[src/rtl/npu_seq_pkg.sv]
// Shared types and constants for the NPU control sequencer.
// Latency: n/a (declarations only).
// Backpressure: n/a.
package npu_seq_pkg;

    // Config tag offsets, relative to the first non-weight tag (NUM_PE)
    localparam int IN_FMT_OFS   = 0;
    localparam int OUT_FMT_OFS  = 1;
    localparam int IN_CNT_OFS   = 2;
    localparam int OUT_CNT_OFS  = 3;
    localparam int SCHED_OFS    = 4;
    localparam int OFFSET_OFS   = 5;
    localparam int BATCH_OFS    = 6;
    localparam int START_OFS    = 7;
    localparam int SOFT_RST_OFS = 8;

    // Batch count used after reset, after soft reset, and in place of a zero payload
    localparam int BATCH_DEFAULT = 1;

    typedef enum logic [1:0] {
        ST_IDLE    = 2'd0,
        ST_CONFIG  = 2'd1,
        ST_COMPUTE = 2'd2,
        ST_STALL   = 2'd3
    } state_t;

endpackage

[src/rtl/npu_cfg_decode.sv]
// Registered config-tag decoder: one-hot target strobes, payload, soft-reset and error pulses.
// Latency: a word popped in cycle t produces its strobe and cfg_dout in cycle t+1.
// Backpressure: none; decodes whatever the sequencer pops, one word per cycle.
module npu_cfg_decode
    import npu_seq_pkg::*;
#(
    parameter int NUM_PE = 8,
    parameter int DATA_W = 16,
    parameter int TAG_W  = 5
) (
    input  logic                    CLK,
    input  logic                    RST,
    input  logic                    pop,
    input  logic [TAG_W+DATA_W-1:0] cfg_din,
    output logic [DATA_W-1:0]       cfg_dout,
    output logic [NUM_PE-1:0]       weight_wr_en,
    output logic                    in_fmt_wr_en,
    output logic                    out_fmt_wr_en,
    output logic                    sched_wr_en,
    output logic                    offset_wr_en,
    output logic                    npu_rst,
    output logic                    err
);

    int                tag_i;
    logic [NUM_PE-1:0] weight_nxt;

    assign tag_i = int'(cfg_din[TAG_W+DATA_W-1:DATA_W]);

    // One-hot weight strobe for tags below NUM_PE
    always_comb begin
        weight_nxt = '0;
        for (int i = 0; i < NUM_PE; i++) begin
            weight_nxt[i] = pop && (tag_i == i);
        end
    end

    // Register the decoded strobes; payload only updates on a pop
    always_ff @(posedge CLK or negedge RST) begin
        if (!RST) begin
            cfg_dout      <= '0;
            weight_wr_en  <= '0;
            in_fmt_wr_en  <= 1'b0;
            out_fmt_wr_en <= 1'b0;
            sched_wr_en   <= 1'b0;
            offset_wr_en  <= 1'b0;
            npu_rst       <= 1'b0;
            err           <= 1'b0;
        end else begin
            weight_wr_en  <= weight_nxt;
            in_fmt_wr_en  <= pop && (tag_i == NUM_PE + IN_FMT_OFS);
            out_fmt_wr_en <= pop && (tag_i == NUM_PE + OUT_FMT_OFS);
            sched_wr_en   <= pop && (tag_i == NUM_PE + SCHED_OFS);
            offset_wr_en  <= pop && (tag_i == NUM_PE + OFFSET_OFS);
            npu_rst       <= pop && (tag_i == NUM_PE + SOFT_RST_OFS);
            err           <= pop && (tag_i > NUM_PE + SOFT_RST_OFS);
            if (pop) begin
                cfg_dout <= cfg_din[DATA_W-1:0];
            end
        end
    end

endmodule

[src/rtl/npu_sequencer.sv]
// NPU control sequencer: config-word dispatch plus batched invocation control of input/output FIFOs.
// Latency: config strobe 1 cycle after pop; START to COMPUTE 1 cycle; inv_done 1 cycle after last grant.
// Backpressure: empty input FIFO or full output FIFO on a live request stalls the whole cycle (all-or-nothing).
module npu_sequencer
    import npu_seq_pkg::*;
#(
    parameter int NUM_PE = 8,
    parameter int DATA_W = 16,
    parameter int TAG_W  = 5,
    parameter int CNT_W  = 8
) (
    input  logic                    CLK,
    input  logic                    RST,
    input  logic [TAG_W+DATA_W-1:0] cfg_din,
    input  logic                    cfg_empty,
    output logic                    cfg_rd_en,
    output logic [DATA_W-1:0]       cfg_dout,
    output logic [NUM_PE-1:0]       weight_wr_en,
    output logic                    in_fmt_wr_en,
    output logic                    out_fmt_wr_en,
    output logic                    sched_wr_en,
    output logic                    offset_wr_en,
    output logic                    npu_rst,
    input  logic                    in_fifo_empty,
    input  logic                    out_fifo_full,
    input  logic                    sched_in_req,
    input  logic                    sched_out_req,
    output logic                    in_fifo_rd_en,
    output logic                    out_fifo_wr_en,
    output logic                    state_idle,
    output logic                    state_config,
    output logic                    state_compute,
    output logic                    state_stall,
    output logic                    inv_done,
    output logic                    cfg_err
);

    state_t           state, state_nxt;
    logic [CNT_W-1:0] in_cnt, out_cnt, batch_cnt;
    logic [CNT_W-1:0] in_rem, out_rem, batch_rem;
    logic [CNT_W-1:0] in_rem_nxt, out_rem_nxt, pay_cnt;
    logic             cfg_err_q, dec_err;
    int               tag_i;
    logic             ld_in, ld_out, ld_batch, start_pop, soft_pop, start_ok, start_bad;
    logic             in_live, out_live, blocked, grant, inv_end, more_batches;

    npu_cfg_decode #(
        .NUM_PE (NUM_PE),
        .DATA_W (DATA_W),
        .TAG_W  (TAG_W)
    ) u_dec (
        .CLK           (CLK),
        .RST           (RST),
        .pop           (cfg_rd_en),
        .cfg_din       (cfg_din),
        .cfg_dout      (cfg_dout),
        .weight_wr_en  (weight_wr_en),
        .in_fmt_wr_en  (in_fmt_wr_en),
        .out_fmt_wr_en (out_fmt_wr_en),
        .sched_wr_en   (sched_wr_en),
        .offset_wr_en  (offset_wr_en),
        .npu_rst       (npu_rst),
        .err           (dec_err)
    );

    // Counter-affecting tags are acted on in the pop cycle itself
    assign tag_i     = int'(cfg_din[TAG_W+DATA_W-1:DATA_W]);
    assign pay_cnt   = cfg_din[CNT_W-1:0];
    assign ld_in     = cfg_rd_en && (tag_i == NUM_PE + IN_CNT_OFS);
    assign ld_out    = cfg_rd_en && (tag_i == NUM_PE + OUT_CNT_OFS);
    assign ld_batch  = cfg_rd_en && (tag_i == NUM_PE + BATCH_OFS);
    assign start_pop = cfg_rd_en && (tag_i == NUM_PE + START_OFS);
    assign soft_pop  = cfg_rd_en && (tag_i == NUM_PE + SOFT_RST_OFS);
    assign start_ok  = start_pop && (in_cnt != '0) && (out_cnt != '0);
    assign start_bad = start_pop && !start_ok;

    // A request only counts while work of that kind remains
    assign in_live      = sched_in_req && (in_rem != '0);
    assign out_live     = sched_out_req && (out_rem != '0);
    assign blocked      = (in_live && in_fifo_empty) || (out_live && out_fifo_full);
    assign grant        = (state == ST_COMPUTE) && !blocked;
    assign in_rem_nxt   = in_rem - CNT_W'(in_live);
    assign out_rem_nxt  = out_rem - CNT_W'(out_live);
    assign inv_end      = grant && (in_live || out_live) && (in_rem_nxt == '0) && (out_rem_nxt == '0);
    assign more_batches = batch_rem > CNT_W'(1);
    assign cfg_err      = cfg_err_q | dec_err;

    // State register
    always_ff @(posedge CLK or negedge RST) begin
        if (!RST) begin
            state <= ST_IDLE;
        end else begin
            state <= state_nxt;
        end
    end

    // Next-state logic
    always_comb begin
        state_nxt = state;
        case (state)
            ST_IDLE:    if (!cfg_empty) state_nxt = ST_CONFIG;
            ST_CONFIG:  if (start_ok) state_nxt = ST_COMPUTE;
            ST_COMPUTE: begin
                if (blocked) begin
                    state_nxt = ST_STALL;
                end else if (inv_end && !more_batches) begin
                    state_nxt = ST_IDLE;
                end
            end
            ST_STALL:   if (!blocked) state_nxt = ST_COMPUTE;
            default:    state_nxt = ST_IDLE;
        endcase
    end

    // Outputs decoded from the current state; FIFO enables only in an unblocked COMPUTE cycle
    always_comb begin
        state_idle     = (state == ST_IDLE);
        state_config   = (state == ST_CONFIG);
        state_compute  = (state == ST_COMPUTE);
        state_stall    = (state == ST_STALL);
        cfg_rd_en      = (state == ST_CONFIG) && !cfg_empty;
        in_fifo_rd_en  = grant && in_live;
        out_fifo_wr_en = grant && out_live;
    end

    // Config counts, remaining counts, completion pulse and sticky error
    always_ff @(posedge CLK or negedge RST) begin
        if (!RST) begin
            in_cnt    <= '0;
            out_cnt   <= '0;
            batch_cnt <= CNT_W'(BATCH_DEFAULT);
            in_rem    <= '0;
            out_rem   <= '0;
            batch_rem <= '0;
            inv_done  <= 1'b0;
            cfg_err_q <= 1'b0;
        end else begin
            inv_done <= inv_end;
            if (start_bad || dec_err) begin
                cfg_err_q <= 1'b1;
            end
            if (soft_pop) begin
                in_cnt    <= '0;
                out_cnt   <= '0;
                batch_cnt <= CNT_W'(BATCH_DEFAULT);
            end
            if (ld_in) begin
                in_cnt <= pay_cnt;
            end
            if (ld_out) begin
                out_cnt <= pay_cnt;
            end
            if (ld_batch) begin
                batch_cnt <= (pay_cnt == '0) ? CNT_W'(BATCH_DEFAULT) : pay_cnt;
            end
            if (start_ok) begin
                in_rem    <= in_cnt;
                out_rem   <= out_cnt;
                batch_rem <= batch_cnt;
            end else if (inv_end && more_batches) begin
                in_rem    <= in_cnt;
                out_rem   <= out_cnt;
                batch_rem <= batch_rem - CNT_W'(1);
            end else if (grant) begin
                in_rem  <= in_rem_nxt;
                out_rem <= out_rem_nxt;
            end
        end
    end

endmodule

[config.mk]
export PLATFORM = ihp-sg13g2
export DESIGN_NAME = npu_sequencer
export DESIGN_NICKNAME = d
export VERILOG_FILES = /design/src/rtl/npu_seq_pkg.sv /design/src/rtl/npu_cfg_decode.sv /design/src/rtl/npu_sequencer.sv
export SDC_FILE = /design/constraint.sdc
export NUM_CORES = 1
export LEC_CHECK = 0
export ABC_AREA = 1
export BUFFER_PORTS_ARGS = -buffer_cell sg13g2_buf_1
export CORE_ASPECT_RATIO = 0.7
export CORE_MARGIN = 22
export CORE_UTILIZATION = 55
export DETAILED_ROUTE_END_ITERATION = 8
export GPL_ROUTABILITY_DRIVEN = 0
export PLACE_DENSITY = 0.79
export SLEW_MARGIN = 20
export SYNTH_ARGS = -nofsm -noshare
export SYNTH_HDL_FRONTEND = slang
export SYNTH_SLANG_ARGS = --single-unit
[constraint.sdc]
create_clock -name CLK -period 2.95 [get_ports CLK]
set_input_delay 0.1475 -clock CLK [delete_from_list [all_inputs] [get_ports CLK]]
set_output_delay 0.1475 -clock CLK [all_outputs]
set_load 0.01 [all_outputs]
; After elaboration in Yosys (flattened, before gate mapping)
; Index checks and enable logic that the tools add are counted.
; Widths: inputs -> output; s select.
[word_totals]
regBits = 82
output_inout_bits = 38
inputBits = 28
[classes]
eq_ne = 23
magnitude_cmp = 2
n_reduce_logical = 56
bitwise_logic = 1
muxes = 20
add_sub_neg = 3
[op_table]
columns = op, count
row1 = $mux 8, 14
row2 = $eq 5x5->1 const B, 9
row3 = $logic_and 1x1->1, 34
row4 = $logic_not 32->1, 1
row5 = $reduce_bool 8->1, 4
row6 = $logic_not 8->1, 3
row7 = $eq 5x4->1 const B, 4
row8 = $sub 8x1->8, 2
row9 = $eq 5x3->1 const B, 2
row10 = $mux 2, 5
row11 = $gt 8x1->1 const B, 1
row12 = $pmux 2 s4, 1
row13 = $reduce_bool 2->1, 4
row14 = $sub 8x1->8 const B, 1
row15 = $eq 5x2->1 const B, 1
row16 = $gt 5x5->1 const B, 1
row17 = $eq 2x2->1 const B, 2
row18 = $logic_not 1->1, 4
row19 = $ne 2x2->1 const B, 2
row20 = $reduce_and 4->1, 1
row21 = $logic_or 1x1->1, 3
row22 = $ne 3x1->1 const B, 1
row23 = $reduce_bool 3->1, 1
row24 = $eq 2x1->1 const B, 1
row25 = other kinds (3), 3

; Logic depth before layout (Yosys ltp)
[logic_depth]
depth_word = 13
ltp_mapped = 18
depth_no_buf = 17

; Modules after synthesis
; Synthesis repeated with hierarchy kept, for this count alone.
[hier_totals]
cells_unflattened = 497
area_unflattened_um2 = 7752.9
[by_module_without_submodules]
columns = module, area_each_um2, cells_each, n_inst, seq_area_each_um2
row1 = npu_sequencer, 5666.3, 415, 1, 2547.4
row2 = npu_cfg_decode, 2086.6, 82, 1, 1469.7

; Least setup slack after synthesis
; No wires, ideal clock.
[synth_path]
kind = reg2reg
startpoint = reg in_rem[3]
endpoint = reg in_rem[5]
path_stages_with_launch = 17
arrival_time_ps = 1462
path_slack_ps = 1363
setup_time_ps = 125
path_cell_list = dfrbpq_1 nor2_2 nand2_2 nor2_2 nor3_2 nand3_1 nor2b_2 nand3_1 nand2_2 nor2_2 nand3_1 buf_4 nand3_1 buf_8 buf_16 nand2_2 nand3_1
[synth_via]
elab_chain_cells = 12
word_cells_on_any_way = 17
classes_between = 1 x add/sub / 3 x mux / 13 x reduce/logical
[synth_lines]
columns = element, line
row1 = "start, declared", npu_sequencer.sv:40  ; logic [CNT_W-1:0] in_rem, out_rem, batch_rem;
row2 = "start signal, assigned", npu_sequencer.sv:157  ; in_rem <= in_cnt;
row3 = "start signal, assigned", npu_sequencer.sv:161  ; in_rem <= in_cnt;
row4 = "start signal, assigned", npu_sequencer.sv:165  ; in_rem <= in_rem_nxt;
row5 = branches (longest 12 deep; another with $sub 8x1->8), --
; Several ways; the timed one is not identified. The select of a mux whose other input is x is not followed.
; A chain may end at the register's enable or synchronous reset.

; Final worst setup path
[layout_path]
startpoint = reg out_rem[2]
endpoint = reg in_rem[1]
[layout_via]
elab_chain_cells = 12
word_cells_on_any_way = 16
classes_between = 1 x add/sub / 2 x mux / 13 x reduce/logical
[layout_lines]
columns = element, line
row1 = "start, declared", npu_sequencer.sv:40
row2 = "start signal, assigned", npu_sequencer.sv:158  ; out_rem <= out_cnt;
row3 = "start signal, assigned", npu_sequencer.sv:162  ; out_rem <= out_cnt;
row4 = "start signal, assigned", npu_sequencer.sv:166  ; out_rem <= out_rem_nxt;
row5 = branches (longest 12 deep; another with $sub 8x1->8), --
; Several ways; the timed one is not identified.

==> impl_results.md <==
- Outcome: finished with violations
- Failing checks: max-fanout violations
- Vias post-DR: 3584
- Worst Tran Pin Value: 347 ps
- Top delay family on crit path: simple AND/OR/NAND/NOR gates
- Layout area overhead: 16.9%
- Port Buffers: between 60 and 70
- Total Neg Setup Slack: 0 ps
- Commonest cells in the netlist: nand2_1, dfrbpq_1, nor2_1
- Flops & latches, synth: 82
- Routed len/inst: 25.5 µm
- Final Util: 67.2%
- Post-route ant nets: 0
- WL Metal3: around 7300 µm
- Final net count: about 620
- Final period util: 81.5%
- Minimum clock period after layout: between 2000 and 2500 ps
- Core box area: 0.0132 mm²
- DRC: 0
- RSZ-0062 raised after global routing: false
- Crit path cell chain: nor2_2, nand2_1, nor2_2, nor2_1, nand2_1, nand3_1, a21oi_1, nand3_1, nor2_1, nand3_1, nand3_1, buf_1, buf_1, nor2_2, nor2_1
- DIE HEIGHT: between 100 and 150 µm
- Ys flop type: dfrbpq_1
- Worst setup EP type: flip-flop
- Pwr dens: 433 mW/mm²
- Synth Area per Inst: 15.4 µm²
- Initial Util: a little under three fifths
- Pre-Repair DR Iteration Count: 4
- Die X: about 180 µm
- Via density: between 5 and 6
- Clock skew: slightly below 8 ps
- Ant. Diodes: 0
- Sequential fraction of the synthesis area: between 50% and 60%
- Antenna violations before repair: 0
- Library cells used by synthesis: 33
- Vias in the first global route: around 3700
- Hold_buf cts: 0
- Worst-Skew Late Latency: about 300 ps
- Postcts setup bufs: 0
- Detailed Place HPWL: 12000 µm
- Buf/Inv on CP: 2
- VDD IR-drop max: about 5 mV
- Fraction of layout cells with a size suffix above 1: about 7.1%
- Rows: 25
- Worst Path Required: ~3100 ps
- Clk slew on worst S/H paths: 30 ps
- Mapped Cells: a little under 500
- Post-route cell area: 0.00889 mm²
- Max-cap viol count: 0
- Critical path type: flip-flop to flip-flop
- Placed cell area: 0.00807 mm²
- I/O pins: 66
- Most common cell in the netlist: nand2_1
- TAP cells: 0
- Fill cells: around 640
- Leading area contributor after synthesis: dfrbpq_1
- DR WL Metal4: 537 µm
- Most used cell, CP: nand3_1
- Placed Cells incl. Taps: approximately 570
- WL Metal2: 7520 µm
- Dpl ws: between 500 and 600 ps
- Worst Hold Class: input pin to flip-flop
- Synthesized cell area: between 0.007 and 0.008 mm²
- TritonCTS buffer count: 17
- CTS H-tree depth: 4
- CTS tree: built
- Clock Sink Count: 82
- Startpoint Class: flip-flop
- Max FO, Critical Path: 8
- Synth top area share: a little over half
- Fin. max-slew vios: 0
- Slew headroom: 86.2%
- Die Area: about 0.026 mm²
- Syn Nets: approximately 520
- Final hold vios: 0
- Largest net degree at the start of global routing: 17
- Total GRT Usage: about 8%
- Synth top area cells: dfrbpq_1, nand2_1, nor2_1
- Finished Layout Cells: 603
- Initial drt markers: about 190
- Global-route wire length before repair: 24200 µm
- Fmax: approximately 0.42 GHz
- Post-CTS sizing: 0
- Slowest stage delay, CP: around 250 ps
- Routed WL: 15400 µm
- Final worst slack: about 550 ps
- Pins over their fanout limit: 1
- YS warnings: 1
- Max stage delay cell, worst path: nand3_1
- Hold slack: 38.0 ps
- Reg area: between 0.004 and 0.005 mm²
- Clk buf depth: 2
- Root Buffer: buf_8
- Leakage power: approximately 330 nW
- Final setup violation count: 0
- Power, Total: 3.85 mW
- Multi-input logic area: 0.00310 mm²
- GRT overflow: 0
- Worst path arrival time: 2570 ps
-- placed cells by master, fill, tap and decap left out, types with 2 or more instances in the layout --
| master | netlist | routed |
|---|---|---|
| mux2_1 | 9 | 9 |
| and2_1 | 2 | 2 |
| nor3_1 | 11 | 11 |
| nand2b_1 | 8 | 8 |
| buf_16 | 1 | 16 |
| a22oi_1 | 2 | 2 |
| o21ai_1 | 35 | 35 |
| nand2_1 | 97 | 97 |
| buf_1 | 2 | 93 |
| a21o_1 | 2 | 2 |
| inv_1 | 48 | 62 |
| nor2_1 | 64 | 64 |
| nor2_2 | 14 | 14 |
| nand2_2 | 5 | 5 |
| dfrbpq_1 | 82 | 82 |
| xnor2_1 | 7 | 7 |
| nor2b_1 | 24 | 24 |
| a21oi_1 | 22 | 22 |
| nand3_1 | 22 | 22 |
| nand4_1 | 8 | 8 |
| nor4_1 | 6 | 6 |
| nor3_2 | 3 | 3 |
-- path summary, 6_finish.rpt --
check / start / depth (start not counted) / slack, ps / endpoint
hold / removal: cfg_din[12] / 2 / 40 / u_dec.cfg_dout[12]
setup reg to reg: out_rem[2] / 15 / 550 / in_rem[1]
hold reg to reg: batch_cnt[6] / 2 / 290 / batch_cnt[6]
max in group asynchronous: RST / 4 / 2070 / in_rem[3]
min in group asynchronous: RST / 1 / 100 / in_cnt[5]
setup / recovery: out_rem[2] / 15 / 550 / in_rem[1]
-- where the power goes --
group | total (mW) | switching, mW | internal, mW
clock | 1.20 | 0.373 | 0.825
combinational | 0.664 | 0.384 | 0.280
sequential | 1.99 | 0.131 | 1.86
total | 3.85 | 0.888 | 2.96
-- registers in the layout, indices dropped and copies added, names as in the netlist, 2 cells and up --
register	cells
u_dec.weight_wr_en	8
batch_rem	8
u_dec.cfg_dout	16
out_rem	8
state	2
batch_cnt	8
in_cnt	8
in_rem	8
out_cnt	8
-- metal layers --
metal   global-route usage, %  part of all wire [%]  up-vias
Metal2                   19.5                    49     1623
Metal3                   13.9                    47       98
Metal1                      -                     -     1860
Metal5                      0                  0.20        -
Metal4                      0                   3.5        3
-- cell type report --
type | instances | area share, %
Clock buffer | 17 | 8.43
Inverter | 50 | 3.14
Sequential cell | 82 | 45.2
Multi-Input combinational cell | 347 | 34.8
Timing Repair Buffer | 93 | 7.59
Clock inverter | 14 | 0.857
-- cell families after synthesis --
| family | Yosys count | synth area share, % |
|---|---|---|
| mux | 9 | 2.15 |
| compound gates | 61 | 7.41 |
| xor+xnor | 8 | 1.53 |
| simple gates | 269 | 29.6 |
| buf+inv | 65 | 6.51 |
| flops | 82 | 52.8 |
Note: power is estimated with default switching activity, not from simulation.
